<file path="src/rtl/uart_tx_fifo.sv">
// UART transmitter fed by a small FIFO: queued words go out back-to-back with
// configurable data width, parity and stop bits.
module uart_tx_fifo #(
    parameter int  CLK_FREQ   = 100_000_000,
    parameter int  BAUD       = 115200,
    parameter int  DATA_BITS  = 8,
    parameter int  PARITY     = 0,
    parameter int  STOP_BITS  = 1,
    parameter int  FIFO_DEPTH = 16,
    localparam int LW         = $clog2(FIFO_DEPTH) + 1
) (
    input  logic                 sys_clk,
    input  logic                 sys_rst_n,
    input  logic                 tx_valid,
    input  logic [DATA_BITS-1:0] tx_data,
    output logic                 tx_ready,
    input  logic                 tx_flush,
    output logic [LW-1:0]        fifo_level,
    output logic                 overflow,
    output logic                 uart_tx_busy,
    output logic                 uart_txd
);
    localparam int BAUD_DIV = CLK_FREQ / BAUD;
    localparam int AW       = LW - 1;
    localparam int CW       = $clog2(BAUD_DIV);
    localparam logic [CW-1:0] CNT_LAST = CW'(BAUD_DIV - 1);

    typedef enum logic [2:0] {
        S_IDLE,
        S_START,
        S_DATA,
        S_PARITY,
        S_STOP
    } state_t;

    function automatic logic parity_of(input logic [DATA_BITS-1:0] d);
        return (PARITY == 1) ? ~^d : ^d;
    endfunction

    logic [DATA_BITS-1:0] mem_q [FIFO_DEPTH];
    logic [LW-1:0]        wr_ptr_q, wr_ptr_d;
    logic [LW-1:0]        rd_ptr_q, rd_ptr_d;
    logic                 ovf_q, ovf_d;
    logic                 full, empty, push, pop;
    logic [DATA_BITS-1:0] head;

    state_t               state_q;
    logic [CW-1:0]        cnt_q;
    logic [2:0]           bit_q;
    logic                 txd_q, busy_q;
    logic [DATA_BITS-1:0] shift_q;
    logic                 par_q;
    logic                 bit_end, last_data, last_stop, shift_en;

    // Extra MSB on the pointers separates full (MSBs differ) from empty.
    assign empty = (wr_ptr_q == rd_ptr_q);
    assign full  = (wr_ptr_q[AW] != rd_ptr_q[AW]) &&
                   (wr_ptr_q[AW-1:0] == rd_ptr_q[AW-1:0]);
    assign head  = mem_q[rd_ptr_q[AW-1:0]];

    assign bit_end   = (cnt_q == CNT_LAST);
    assign last_data = (bit_q == 3'(DATA_BITS - 1));
    assign last_stop = (bit_q == 3'(STOP_BITS - 1));
    assign shift_en  = (state_q == S_DATA) && bit_end;

    assign push = tx_valid && !full && !tx_flush;
    assign pop  = !empty && !tx_flush &&
                  ((state_q == S_IDLE) ||
                   ((state_q == S_STOP) && bit_end && last_stop));

    always_comb begin
        wr_ptr_d = wr_ptr_q;
        rd_ptr_d = rd_ptr_q;
        ovf_d    = ovf_q;
        if (tx_flush) begin
            wr_ptr_d = '0;
            rd_ptr_d = '0;
            ovf_d    = 1'b0;
        end else begin
            if (push)
                wr_ptr_d = wr_ptr_q + 1'b1;
            if (pop)
                rd_ptr_d = rd_ptr_q + 1'b1;
            if (tx_valid && full)
                ovf_d = 1'b1;
        end
    end

    always_ff @(posedge sys_clk or negedge sys_rst_n) begin
        if (!sys_rst_n) begin
            wr_ptr_q <= '0;
            rd_ptr_q <= '0;
            ovf_q    <= 1'b0;
        end else begin
            wr_ptr_q <= wr_ptr_d;
            rd_ptr_q <= rd_ptr_d;
            ovf_q    <= ovf_d;
        end
    end

    always_ff @(posedge sys_clk) begin
        if (push)
            mem_q[wr_ptr_q[AW-1:0]] <= tx_data;
    end

    // Payload and its parity are captured at pop so the FIFO slot is free at once.
    always_ff @(posedge sys_clk) begin
        if (pop) begin
            shift_q <= head;
            par_q   <= parity_of(head);
        end else if (shift_en) begin
            shift_q <= shift_q >> 1;
        end
    end

    always_ff @(posedge sys_clk or negedge sys_rst_n) begin
        if (!sys_rst_n) begin
            state_q <= S_IDLE;
            cnt_q   <= '0;
            bit_q   <= '0;
            txd_q   <= 1'b1;
            busy_q  <= 1'b0;
        end else begin
            if (state_q == S_IDLE || bit_end)
                cnt_q <= '0;
            else
                cnt_q <= cnt_q + 1'b1;

            case (state_q)
                S_IDLE: begin
                    bit_q <= '0;
                    if (pop) begin
                        state_q <= S_START;
                        txd_q   <= 1'b0;
                        busy_q  <= 1'b1;
                    end
                end
                S_START: begin
                    if (bit_end) begin
                        state_q <= S_DATA;
                        bit_q   <= '0;
                        txd_q   <= shift_q[0];
                    end
                end
                S_DATA: begin
                    if (bit_end) begin
                        if (last_data) begin
                            bit_q <= '0;
                            if (PARITY != 0) begin
                                state_q <= S_PARITY;
                                txd_q   <= par_q;
                            end else begin
                                state_q <= S_STOP;
                                txd_q   <= 1'b1;
                            end
                        end else begin
                            bit_q <= bit_q + 1'b1;
                            txd_q <= shift_q[1];
                        end
                    end
                end
                S_PARITY: begin
                    if (bit_end) begin
                        state_q <= S_STOP;
                        bit_q   <= '0;
                        txd_q   <= 1'b1;
                    end
                end
                S_STOP: begin
                    if (bit_end) begin
                        if (last_stop) begin
                            bit_q <= '0;
                            if (pop) begin
                                state_q <= S_START;
                                txd_q   <= 1'b0;
                            end else begin
                                state_q <= S_IDLE;
                                txd_q   <= 1'b1;
                                busy_q  <= 1'b0;
                            end
                        end else begin
                            bit_q <= bit_q + 1'b1;
                        end
                    end
                end
                default: begin
                    state_q <= S_IDLE;
                    txd_q   <= 1'b1;
                    busy_q  <= 1'b0;
                end
            endcase
        end
    end

    assign tx_ready     = !full;
    assign fifo_level   = wr_ptr_q - rd_ptr_q;
    assign overflow     = ovf_q;
    assign uart_tx_busy = busy_q;
    assign uart_txd     = txd_q;

endmodule

</file>
<file path="config.mk">
export PLATFORM = ihp-sg13g2
export DESIGN_NAME = uart_tx_fifo
export DESIGN_NICKNAME = d
export VERILOG_FILES = /design/src/rtl/uart_tx_fifo.sv
export SDC_FILE = /design/constraint.sdc
export NUM_CORES = 1
export LEC_CHECK = 0
export BUFFER_PORTS_ARGS = -buffer_cell sg13g2_buf_2
export CAP_MARGIN = 20
export CORE_MARGIN = 18
export CORE_UTILIZATION = 42
export CTS_CLUSTER_SIZE = 8
export DETAILED_ROUTE_END_ITERATION = 10
export GPL_ROUTABILITY_DRIVEN = 0
export PLACE_DENSITY = 0.63
export RECOVER_POWER = 25
export SYNTH_ARGS = -nofsm -noshare
export SYNTH_HDL_FRONTEND = slang
export SYNTH_SLANG_ARGS = --single-unit
</file>
<file path="constraint.sdc">
create_clock -name sys_clk -period 1.35 [get_ports sys_clk]
set_input_delay 0.27 -clock sys_clk [delete_from_list [all_inputs] [get_ports sys_clk]]
set_output_delay 0.27 -clock sys_clk [all_outputs]
set_load 0.005 [all_outputs]
</file>
==> results of run 1 <==
==> worst max path at each step <==
stage                                         to                     from  depth (start not counted)  slack, ns
after detailed placement    shift_q[5]$_DFFE_PP_  rd_ptr_q[1]$_DFFE_PN0P_                          7      -0.04
after global routing               fifo_level[4]  rd_ptr_q[0]$_DFFE_PN0P_                          8      -0.40
after global placement      shift_q[5]$_DFFE_PP_  rd_ptr_q[1]$_DFFE_PN0P_                          7      -0.03
after CTS                          fifo_level[4]  rd_ptr_q[0]$_DFFE_PN0P_                          8      -0.28
final                              fifo_level[4]  rd_ptr_q[0]$_DFFE_PN0P_                          8      -0.32
after floorplan           mem_q[11][0]$_DFFE_PP_  rd_ptr_q[0]$_DFFE_PN0P_                          9       0.03
==> report_power, final <==
part           switching, mW  internal (mW)
Sequential             0.199           7.22
Combinational          0.864           1.51
Clock                   1.62           3.52
Total                   2.68           12.3
==> sequential cells by signal (all words and copies together), names as in the netlist <==
| register | cells |
|---|---|
| uart_tx_busy | 1 |
| mem_q | 128 |
| rd_ptr_q | 5 |
| bit_q | 3 |
| cnt_q | 10 |
| state_q | 3 |
| shift_q | 8 |
| wr_ptr_q | 5 |
| overflow | 1 |
| uart_txd | 1 |
==> worst max-delay path: cells and delay by family (launching register included) <==
| kind | cells | cell delay [ns] |
|---|---|---|
| XOR/XNOR | 1 | 0.12 |
| AND/OR/NAND/NOR | 2 | 0.18 |
| AO/OA/AOI/OAI | 2 | 0.29 |
| buffers and inverters | 3 | 0.26 |
| flip-flops | 1 | 0.19 |
==> final cells by class <==
class | count | area (um2)
Sequential cell | 165 | 8090
Multi-Input combinational cell | 394 | 6144
Inverter | 11 | 72.58
Clock buffer | 49 | 1504
Timing Repair Buffer | 130 | 1526
Fill cell | 1786 | 16590
Tie cell | 136 | 987.0
Clock inverter | 5 | 27.22
==> cell families after synthesis <==
family	Yosys count	share of synthesized area (%)
other cells	1	0.04831
xor+xnor	19	1.836
flops	165	53.81
buf+inv	79	5.846
mux	182	26.23
simple gates	137	8.394
compound gates	56	3.837
==> layer usage <==
metal | share of wire [%] | track usage [%] | vias up | routed length [um]
Metal1 | - | - | 2816 | -
Metal3 | 45 | 11.40 | 76 | 11720
Metal5 | 0 | 0 | - | 0
Metal4 | 1.9 | 0 | 0 | 507
Metal2 | 53 | 17.08 | 2536 | 13950
==> metrics by stage <==
step                worst slack [ns]  instances  utilization, %
global route                 -0.4013        890           52.52
detailed placement          -0.04161        824           46.98
CTS                          -0.2829        886           52.04
finish                       -0.3164        890           52.52
global placement            -0.02834        824           46.98
floorplan                    0.02619        774               -
==> cells in the final DEF, fill, tap and decap left out, types with 9 or more instances in the layout <==
master,count
buf_8,61
mux2_1,150
buf_16,17
buf_2,40
dfrbpq_1,161
nor2_1,32
o21ai_1,14
buf_1,59
nand2_1,23
nand4_1,10
a21oi_1,17
nand3_1,9
mux4_1,32
a22oi_1,16
tiehi,136
inv_1,15
nor2b_1,12
xor2_1,11
==> timing repair <==
| item | 4_1_cts | 5_1_grt |
|---|---|---|
| gates resized for setup | 29 | 30 |
| pin swaps | 14 | 23 |
| setup endpoints to repair | 41 | 97 |
| setup buffers | 13 | 10 |
| hold endpoints to repair | 0 | 0 |
==> impl_metrics.ini, run 1 <==
[run_status]
status = finished with violations
violations = max-fanout violations, negative setup slack

[timing]
fin_skew_ns = 0.005947
fmax_ghz = 0.6001
fin_crit_ns = 1.666
setup_viol = 38
grt_setup_unrepaired = yes
fin_hold_ws_ns = 0.05460
drv_fanout = 1
final-hold-violation-count = 0
finalMaxSlewViolations = 0
fin_crit_sh_pct = 123.4
tns_ns = -1.657
relSlewSlack_pct = 90.83
fin_ws_ns = -0.3164
tightest_slew_ns = 0.2300

[clock_tree]
cts_root_buf = buf_8
cts_buffers = 49
hold_buffers = 0
cts_tree = done
clk_pin_slew_worst_paths_ns = 0.02
clk_path_buf_depth = 3
ctsHtreeMaxLevel = 5
worstSkewPairLatency_ns = 0.37
clkSinkCount = 165

[drt]
ant_nets = 0
drtIter0Drc = 238
route.detailed.drc = 0
drt_pass1_iterations = 4
wire_per_inst_um = 29.42
vias = 5428
via_per_inst = 6.099
totalWireLength_um = 26180

[floorplanning]
die_y_um = 225.1
die-area_mm2 = 0.05068
dieWidth_um = 225.1
initial_utilization_pct = 43.00
core_mm2 = 0.03494
taps = 0
rows = 49
io_pins = 21

[cells_and_area]
layout.nets = 899
syn_to_final_growth_pct = 22.15
drive_gt1_share_pct = 16.52
antennaDiodeCount = 0
design_area_mm2 = 0.01835

[grt]
grt_pass1_vias = 5836
antenna_found_initial = 0
grt_usage_pct = 6.969
grt_max_degree = 17
grt_overflow = 0
grt_first_pass_wirelength_um = 40820

[worst_setup_path]
cp_max_fo = 2
crit_slowest_cell = dfrbpq_2
critPathRequiredTime_ns = 1.08
crit_path_start_kind = flop
r2r_cells = 10
cp-end-kind = primary output
r2r_end = mem_q[8][1]$_DFFE_PP_
ff2ff_setup_slack_ns = -0.06
timing.rr.start = rd_ptr_q[1]$_DFFE_PN0P_
cp.arrival_ns = 1.40
critPathMaxStageDelay_ns = 0.19
cpMostUsedCell = buf_2
crit_chain = buf_2 -> nor2b_2 -> buf_2 -> a221oi_1 -> nor2_1 -> a221oi_1 -> xnor2_1 -> buf_2
critical_path_class = flop to primary output

[place]
hpwl_um = 18510
placed_cell_area_mm2 = 0.01641
io_buffers = 20

[yosys]
synth.most_common_cell = dfrbpq_1
synth.avg_cell_area_um2 = 23.51
netlist.top_cell.by_area = dfrbpq_1
ys_seq_area_share_pct = 53.81
synthCells = 639
syn_area_mm2 = 0.01502
yosys-top-cells-count = dfrbpq_1 (165), mux2_1 (150), buf_1 (38)
synth_area_leaders = dfrbpq_1 (54%), mux2_1 (18%), mux4_1 (8.1%)
synthFlopType = dfrbpq_1
yosysWarnings = 1
synthDistinctLibCells = 34
synth_top_cell_area_share_pct = 53.81
ys_ff_latch = 165

[flow_run]
cap_violations = 0

[power]
power_density_mw_per_mm2 = 814.0
ir_worst_vdd_v = 0.01525
finalPower_mw = 14.94
power.leakage_nw = 1180

[min_path]
hold_depth = 2
hp-start = tx_flush
whs_endpoint = wr_ptr_q[1]$_DFFE_PN0P_
hp-class = primary input to flop
Note: power is estimated with default switching activity, not from simulation.
==> run 2, diff against run 1 <==
Settings changed: RECOVER_POWER 25 to not set.
==> impl_metrics.ini, run 2 (same netlist as run 1, synthesis figures left out) <==
[power]
ir_worst_vdd_v = 0.01525
finalPower_mw = 14.94
power.leakage_nw = 1180
power_density_mw_per_mm2 = 813.9

[cells_and_area]
largest_reg_flops = 128
final_common_cell = dfrbpq_1
fill_cells = 1785
drive_gt1_share_pct = 16.74
layout.nets = 899
syn_to_final_growth_pct = 22.17
antennaDiodeCount = 0
final_cell_mix = dfrbpq_1 (161), mux2_1 (150), tiehi (136), buf_8 (61), buf_1 (57)

[place]
io_buffers = 20
dpl_worst_slack_ns = -0.04161
hpwl_um = 18510

[grt]
grt_pass1_vias = 5836
grt_max_degree = 17
antenna_found_initial = 0
grt_first_pass_wirelength_um = 40820
grt_usage_pct = 6.969
grt_overflow = 0

[drt]
route.detailed.drc = 0
wl_metal3_um = 11720
ant_nets = 0
totalWireLength_um = 26200
wire_per_inst_um = 29.44
via_per_inst = 6.104
metal2Wirelength_um = 14010
drt_pass1_iterations = 4
metal4WireLength_um = 454
vias = 5433
drtIter0Drc = 234

[worst_setup_path]
ff2ff_setup_slack_ns = -0.06
cp-end-kind = primary output
crit_family = compound AO/OA/AOI/OAI gates
r2r_cells = 10
critPathMaxStageDelay_ns = 0.19
critPathBufInv = 3
cp-endpoint = fifo_level[4]
critPathRequiredTime_ns = 1.08
critical_path_class = flop to primary output
cp_max_fo = 2
cpMostUsedCell = buf_2
crit_path_start_kind = flop
critical_path_depth = 8
cp.arrival_ns = 1.41
crit_chain = buf_2 -> nor2b_2 -> buf_2 -> a221oi_1 -> nor2_1 -> a221oi_1 -> xnor2_1 -> buf_2
r2r_end = mem_q[8][1]$_DFFE_PP_
startpoint = rd_ptr_q[0]$_DFFE_PN0P_
timing.rr.start = rd_ptr_q[1]$_DFFE_PN0P_
crit_slowest_cell = dfrbpq_2

[timing]
fin_crit_sh_pct = 124.2
relSlewSlack_pct = 90.76
grt_setup_unrepaired = yes
setup_viol = 38
fin_skew_ns = 0.005950
fin_crit_ns = 1.677
final-hold-violation-count = 0
fin_ws_ns = -0.3269
fin_hold_ws_ns = 0.05728
fmax_ghz = 0.5963
finalMaxSlewViolations = 0
tightest_slew_ns = 0.2317
drv_fanout = 1

[clock_tree]
clk_path_buf_depth = 3
clkSinkCount = 165
clk_pin_slew_worst_paths_ns = 0.02
cts_root_buf = buf_8
cts_buffers = 49
worstSkewPairLatency_ns = 0.37
ctsHtreeMaxLevel = 5
cts_tree = done

[run_status]
violations = max-fanout violations, negative setup slack
status = finished with violations

[min_path]
hold_depth = 2
hp-start = tx_flush
hp-class = primary input to flop

[floorplanning]
io_pins = 21
dieWidth_um = 225.1
rows = 49
initial_utilization_pct = 43.00
taps = 0
core_mm2 = 0.03494
die-area_mm2 = 0.05068
die_y_um = 225.1

[flow_run]
cap_violations = 0
run 2: worst min path at each step:
| stage | end | slack [ns] |
|---|---|---|
| 2_1_floorplan | cnt_q[0]$_DFF_PN0_ | 0.27 |
| 6_report | wr_ptr_q[1]$_DFFE_PN0P_ | 0.06 |
| 3_3_place_gp | overflow$_DFFE_PN0P_ | 0.27 |
| 3_5_place_dp | overflow$_DFFE_PN0P_ | 0.27 |
| 5_1_grt | wr_ptr_q[1]$_DFFE_PN0P_ | 0.04 |
| 4_1_cts | wr_ptr_q[1]$_DFFE_PN0P_ | 0.03 |
run 2: timing repair:
action | in CTS | in global routing
pin swaps | 14 | 23
hold buffers | 0 | 0
endpoints found under the setup margin | 41 | 97
gates cloned | 0 | 0
setup buffers | 13 | 10
resized for setup | 29 | 30
run 2: worst reg2reg max path: stages, from the launching register on:
cell and delay, ns:
dfrbpq_2 0.20, buf_2 0.08, xor2_1 0.14, nor4_2 0.06, and2_2 0.11, buf_2 0.08
buf_8 0.08, buf_16 0.08, nor4_2 0.16, buf_8 0.14, mux2_1 0.16
run 2: metrics by stage:
step                instances  setup TNS, ns  utilization (%)  cell area (um2)
finish                    890         -1.649            52.53            18350
global route              890         -4.780            52.53            18350
CTS                       886         -1.128            52.04            18180
detailed placement        824        -0.1001            46.98            16410
global placement          824       -0.02834            46.98            16410
floorplan                 774              0                -            16000
run 2: area by class of cell:
class,count,area (um2),share of cell area [%]
inverter,11,72.58,0.3954
clock buffer,49,1504,8.195
clock inverter,5,27.22,0.1483
tie,136,987.0,5.378
multi-input combinational,394,6144,33.47
timing repair buffer,130,1530,8.333
sequential,165,8090,44.08
run 2: routing by layer:
layer,track usage [%],up-vias,part of all wire [%]
Metal1,-,2815,-
Metal2,17.08,2547,53
Metal3,11.40,69,45
Metal4,0,2,1.7
Metal5,0,-,0.027
run 2: where the power goes:
group | internal [mW] | switching (mW)
Sequential | 7.22 | 0.198
Clock | 3.52 | 1.62
Combinational | 1.51 | 0.866
==> run 3, diff against run 2 <==
--- a/constraint.sdc
+++ b/constraint.sdc
@@ -3,2 +3,2 @@
 set_output_delay 0.27 -clock sys_clk [all_outputs]
-set_load 0.005 [all_outputs]
+set_load 0.1 [all_outputs]
==> impl_metrics.ini, run 3 (same netlist as run 1, synthesis figures left out) <==
[run_status]
status = finished with violations
violations = max-fanout violations, negative setup slack

[timing]
finalMaxSlewViolations = 0
setup_viol = 137
fin_crit_ns = 1.740
fin_hold_ws_ns = 0.06536
final-hold-violation-count = 0
drv_fanout = 1
relSlewSlack_pct = 89.16
fin_skew_ns = 0.005089
grt_setup_unrepaired = yes
fin_ws_ns = -0.3897
fin_crit_sh_pct = 128.9
tns_ns = -13.51
fmax_ghz = 0.5748
tightest_slew_ns = 0.2717

[place]
dpl_worst_slack_ns = -0.03496
hpwl_um = 18890
dp.cells = 818
io_buffers = 20

[worst_setup_path]
critPathBufInv = 1
cp.arrival_ns = 1.47
crit_chain = nand2b_1 -> a221oi_1 -> nor2_1 -> a221oi_1 -> xnor2_1 -> buf_16
critPathRequiredTime_ns = 1.08
crit_family = compound AO/OA/AOI/OAI gates
crit_slowest_cell = xnor2_1
cpMostUsedCell = a221oi_1
critical_path_class = flop to primary output
cp_max_fo = 4
cp-end-kind = primary output
critPathMaxStageDelay_ns = 0.22
crit_path_start_kind = flop

[power]
power.switching_mw = 3.071
internal_power_mw = 12.70
p_sw_share_pct = 19.47
power_density_mw_per_mm2 = 832.1
p_seq_share_pct = 47.0
combPwrFrac_pct = 20.6
power.leakage_nw = 1153
power.share.clock_pct = 32.4
ir_worst_vdd_v = 0.009332

[drt]
ant_nets = 0
totalWireLength_um = 27020
drt_pass1_iterations = 4
route.detailed.drc = 0
wire_per_inst_um = 29.95
vias = 5382
drtIter0Drc = 263
via_per_inst = 5.967

[floorplanning]
die_y_um = 225.1
initial_utilization_pct = 43.00
die-area_mm2 = 0.05068
rows = 49
taps = 0
io_pins = 21
dieWidth_um = 225.1
core_mm2 = 0.03494

[clock_tree]
cts_root_buf = buf_8
ctsHtreeMaxLevel = 5
clk_path_buf_depth = 3
cts_tree = done
clkSinkCount = 165
worstSkewPairLatency_ns = 0.37
hold_buffers = 0
cts_buffers = 49
clk_pin_slew_worst_paths_ns = 0.03

[cells_and_area]
layout.nets = 911
syn_to_final_growth_pct = 26.20
drive_gt1_share_pct = 17.52
antennaDiodeCount = 0
layout.cells.non_filler = 902
final_cell_mix = dfrbpq_1 (160), mux2_1 (150), tiehi (136), buf_8 (68), buf_1 (66)
largest_reg_flops = 128
final_common_cell = dfrbpq_1
fin_util_pct = 54.26

[grt]
grt_max_degree = 17
antenna_found_initial = 0
busiest_layer = Metal2
grt_first_pass_wirelength_um = 41460
grt_pass1_vias = 5799
grt_usage_pct = 7.096
grt_overflow = 0
use_metal4_pct = 0
grt_util_metal3_pct = 11.33
use_metal2_pct = 17.75

[flow_run]
cap_violations = 0

[min_path]
hp-class = primary input to flop
run 3: cell types whose count changed in the layout (fill, tap and decap cells not counted), sizes merged:
cell	change
buf	+12
run 3: cell type report:
cell class,count,area [um2]
inverters,11,90.72
flip-flops and latches,165,8092
tie cells,136,987.0
fillers,1789,15980
clock inverters,5,27.22
repair buffers,142,2097
clock buffers,49,1504
multi-input cells,394,6160
run 3: power groups by stage:
stage,registers [mW],clock network [mW],logic [mW]
after CTS,7.41,5.17,2.94
after detailed placement,7.46,0,2.82
final,7.41,5.11,3.25
after global routing,7.44,5.39,3.42
after global placement,7.45,0,2.79
after floorplan,7.38,0,2.14
run 3: worst reg2reg max path: stages (launching register included):
cell and delay, ns:
dfrbpq_2 0.19, buf_2 0.08, buf_8 0.07, xor2_1 0.15, nor4_2 0.08, and2_2 0.11
buf_8 0.10, buf_8 0.08, buf_16 0.08, nor4_2 0.17, buf_8 0.15, mux2_1 0.17
run 3: what timing repair did:
| item | CTS | global route |
|---|---|---|
| endpoints found under the setup margin | 61 | 153 |
| gates resized for setup | 32 | 49 |
| pin swaps | 13 | 21 |
| setup buffers | 16 | 24 |
run 3: metal layers:
metal   vias to the layer above  wire [um]
Metal2                     2465      14690
Metal4                        0        499
Metal1                     2851          -
Metal5                        -          0
Metal3                       66      11820
run 3: worst paths after layout:
path / start / to / slack (ns) / cells past startpoint
worst max-delay path: rd_ptr_q[1]$_DFFE_PN0P_ / fifo_level[4] / -0.39 / 6
worst min-delay path: tx_flush / wr_ptr_q[1]$_DFFE_PN0P_ / 0.07 / 2
min in group asynchronous: sys_rst_n / cnt_q[0]$_DFF_PN0_ / 0.14 / 1
worst max register to register: rd_ptr_q[0]$_DFFE_PN0P_ / mem_q[0][3]$_DFFE_PP_ / -0.20 / 11
max in group asynchronous: sys_rst_n / rd_ptr_q[2]$_DFFE_PN0P_ / 0.90 / 2
worst min register to register: cnt_q[0]$_DFF_PN0_ / cnt_q[0]$_DFF_PN0_ / 0.29 / 1
run 3: metrics by stage:
| step | total power [mW] | area (um2) |
|---|---|---|
| 2_1_floorplan | 9.511 | 16100 |
| 4_1_cts | 15.52 | 18510 |
| 3_3_place_gp | 10.24 | 16700 |
| 3_5_place_dp | 10.28 | 16700 |
| 6_report | 15.77 | 18960 |
| 5_1_grt | 16.24 | 18960 |
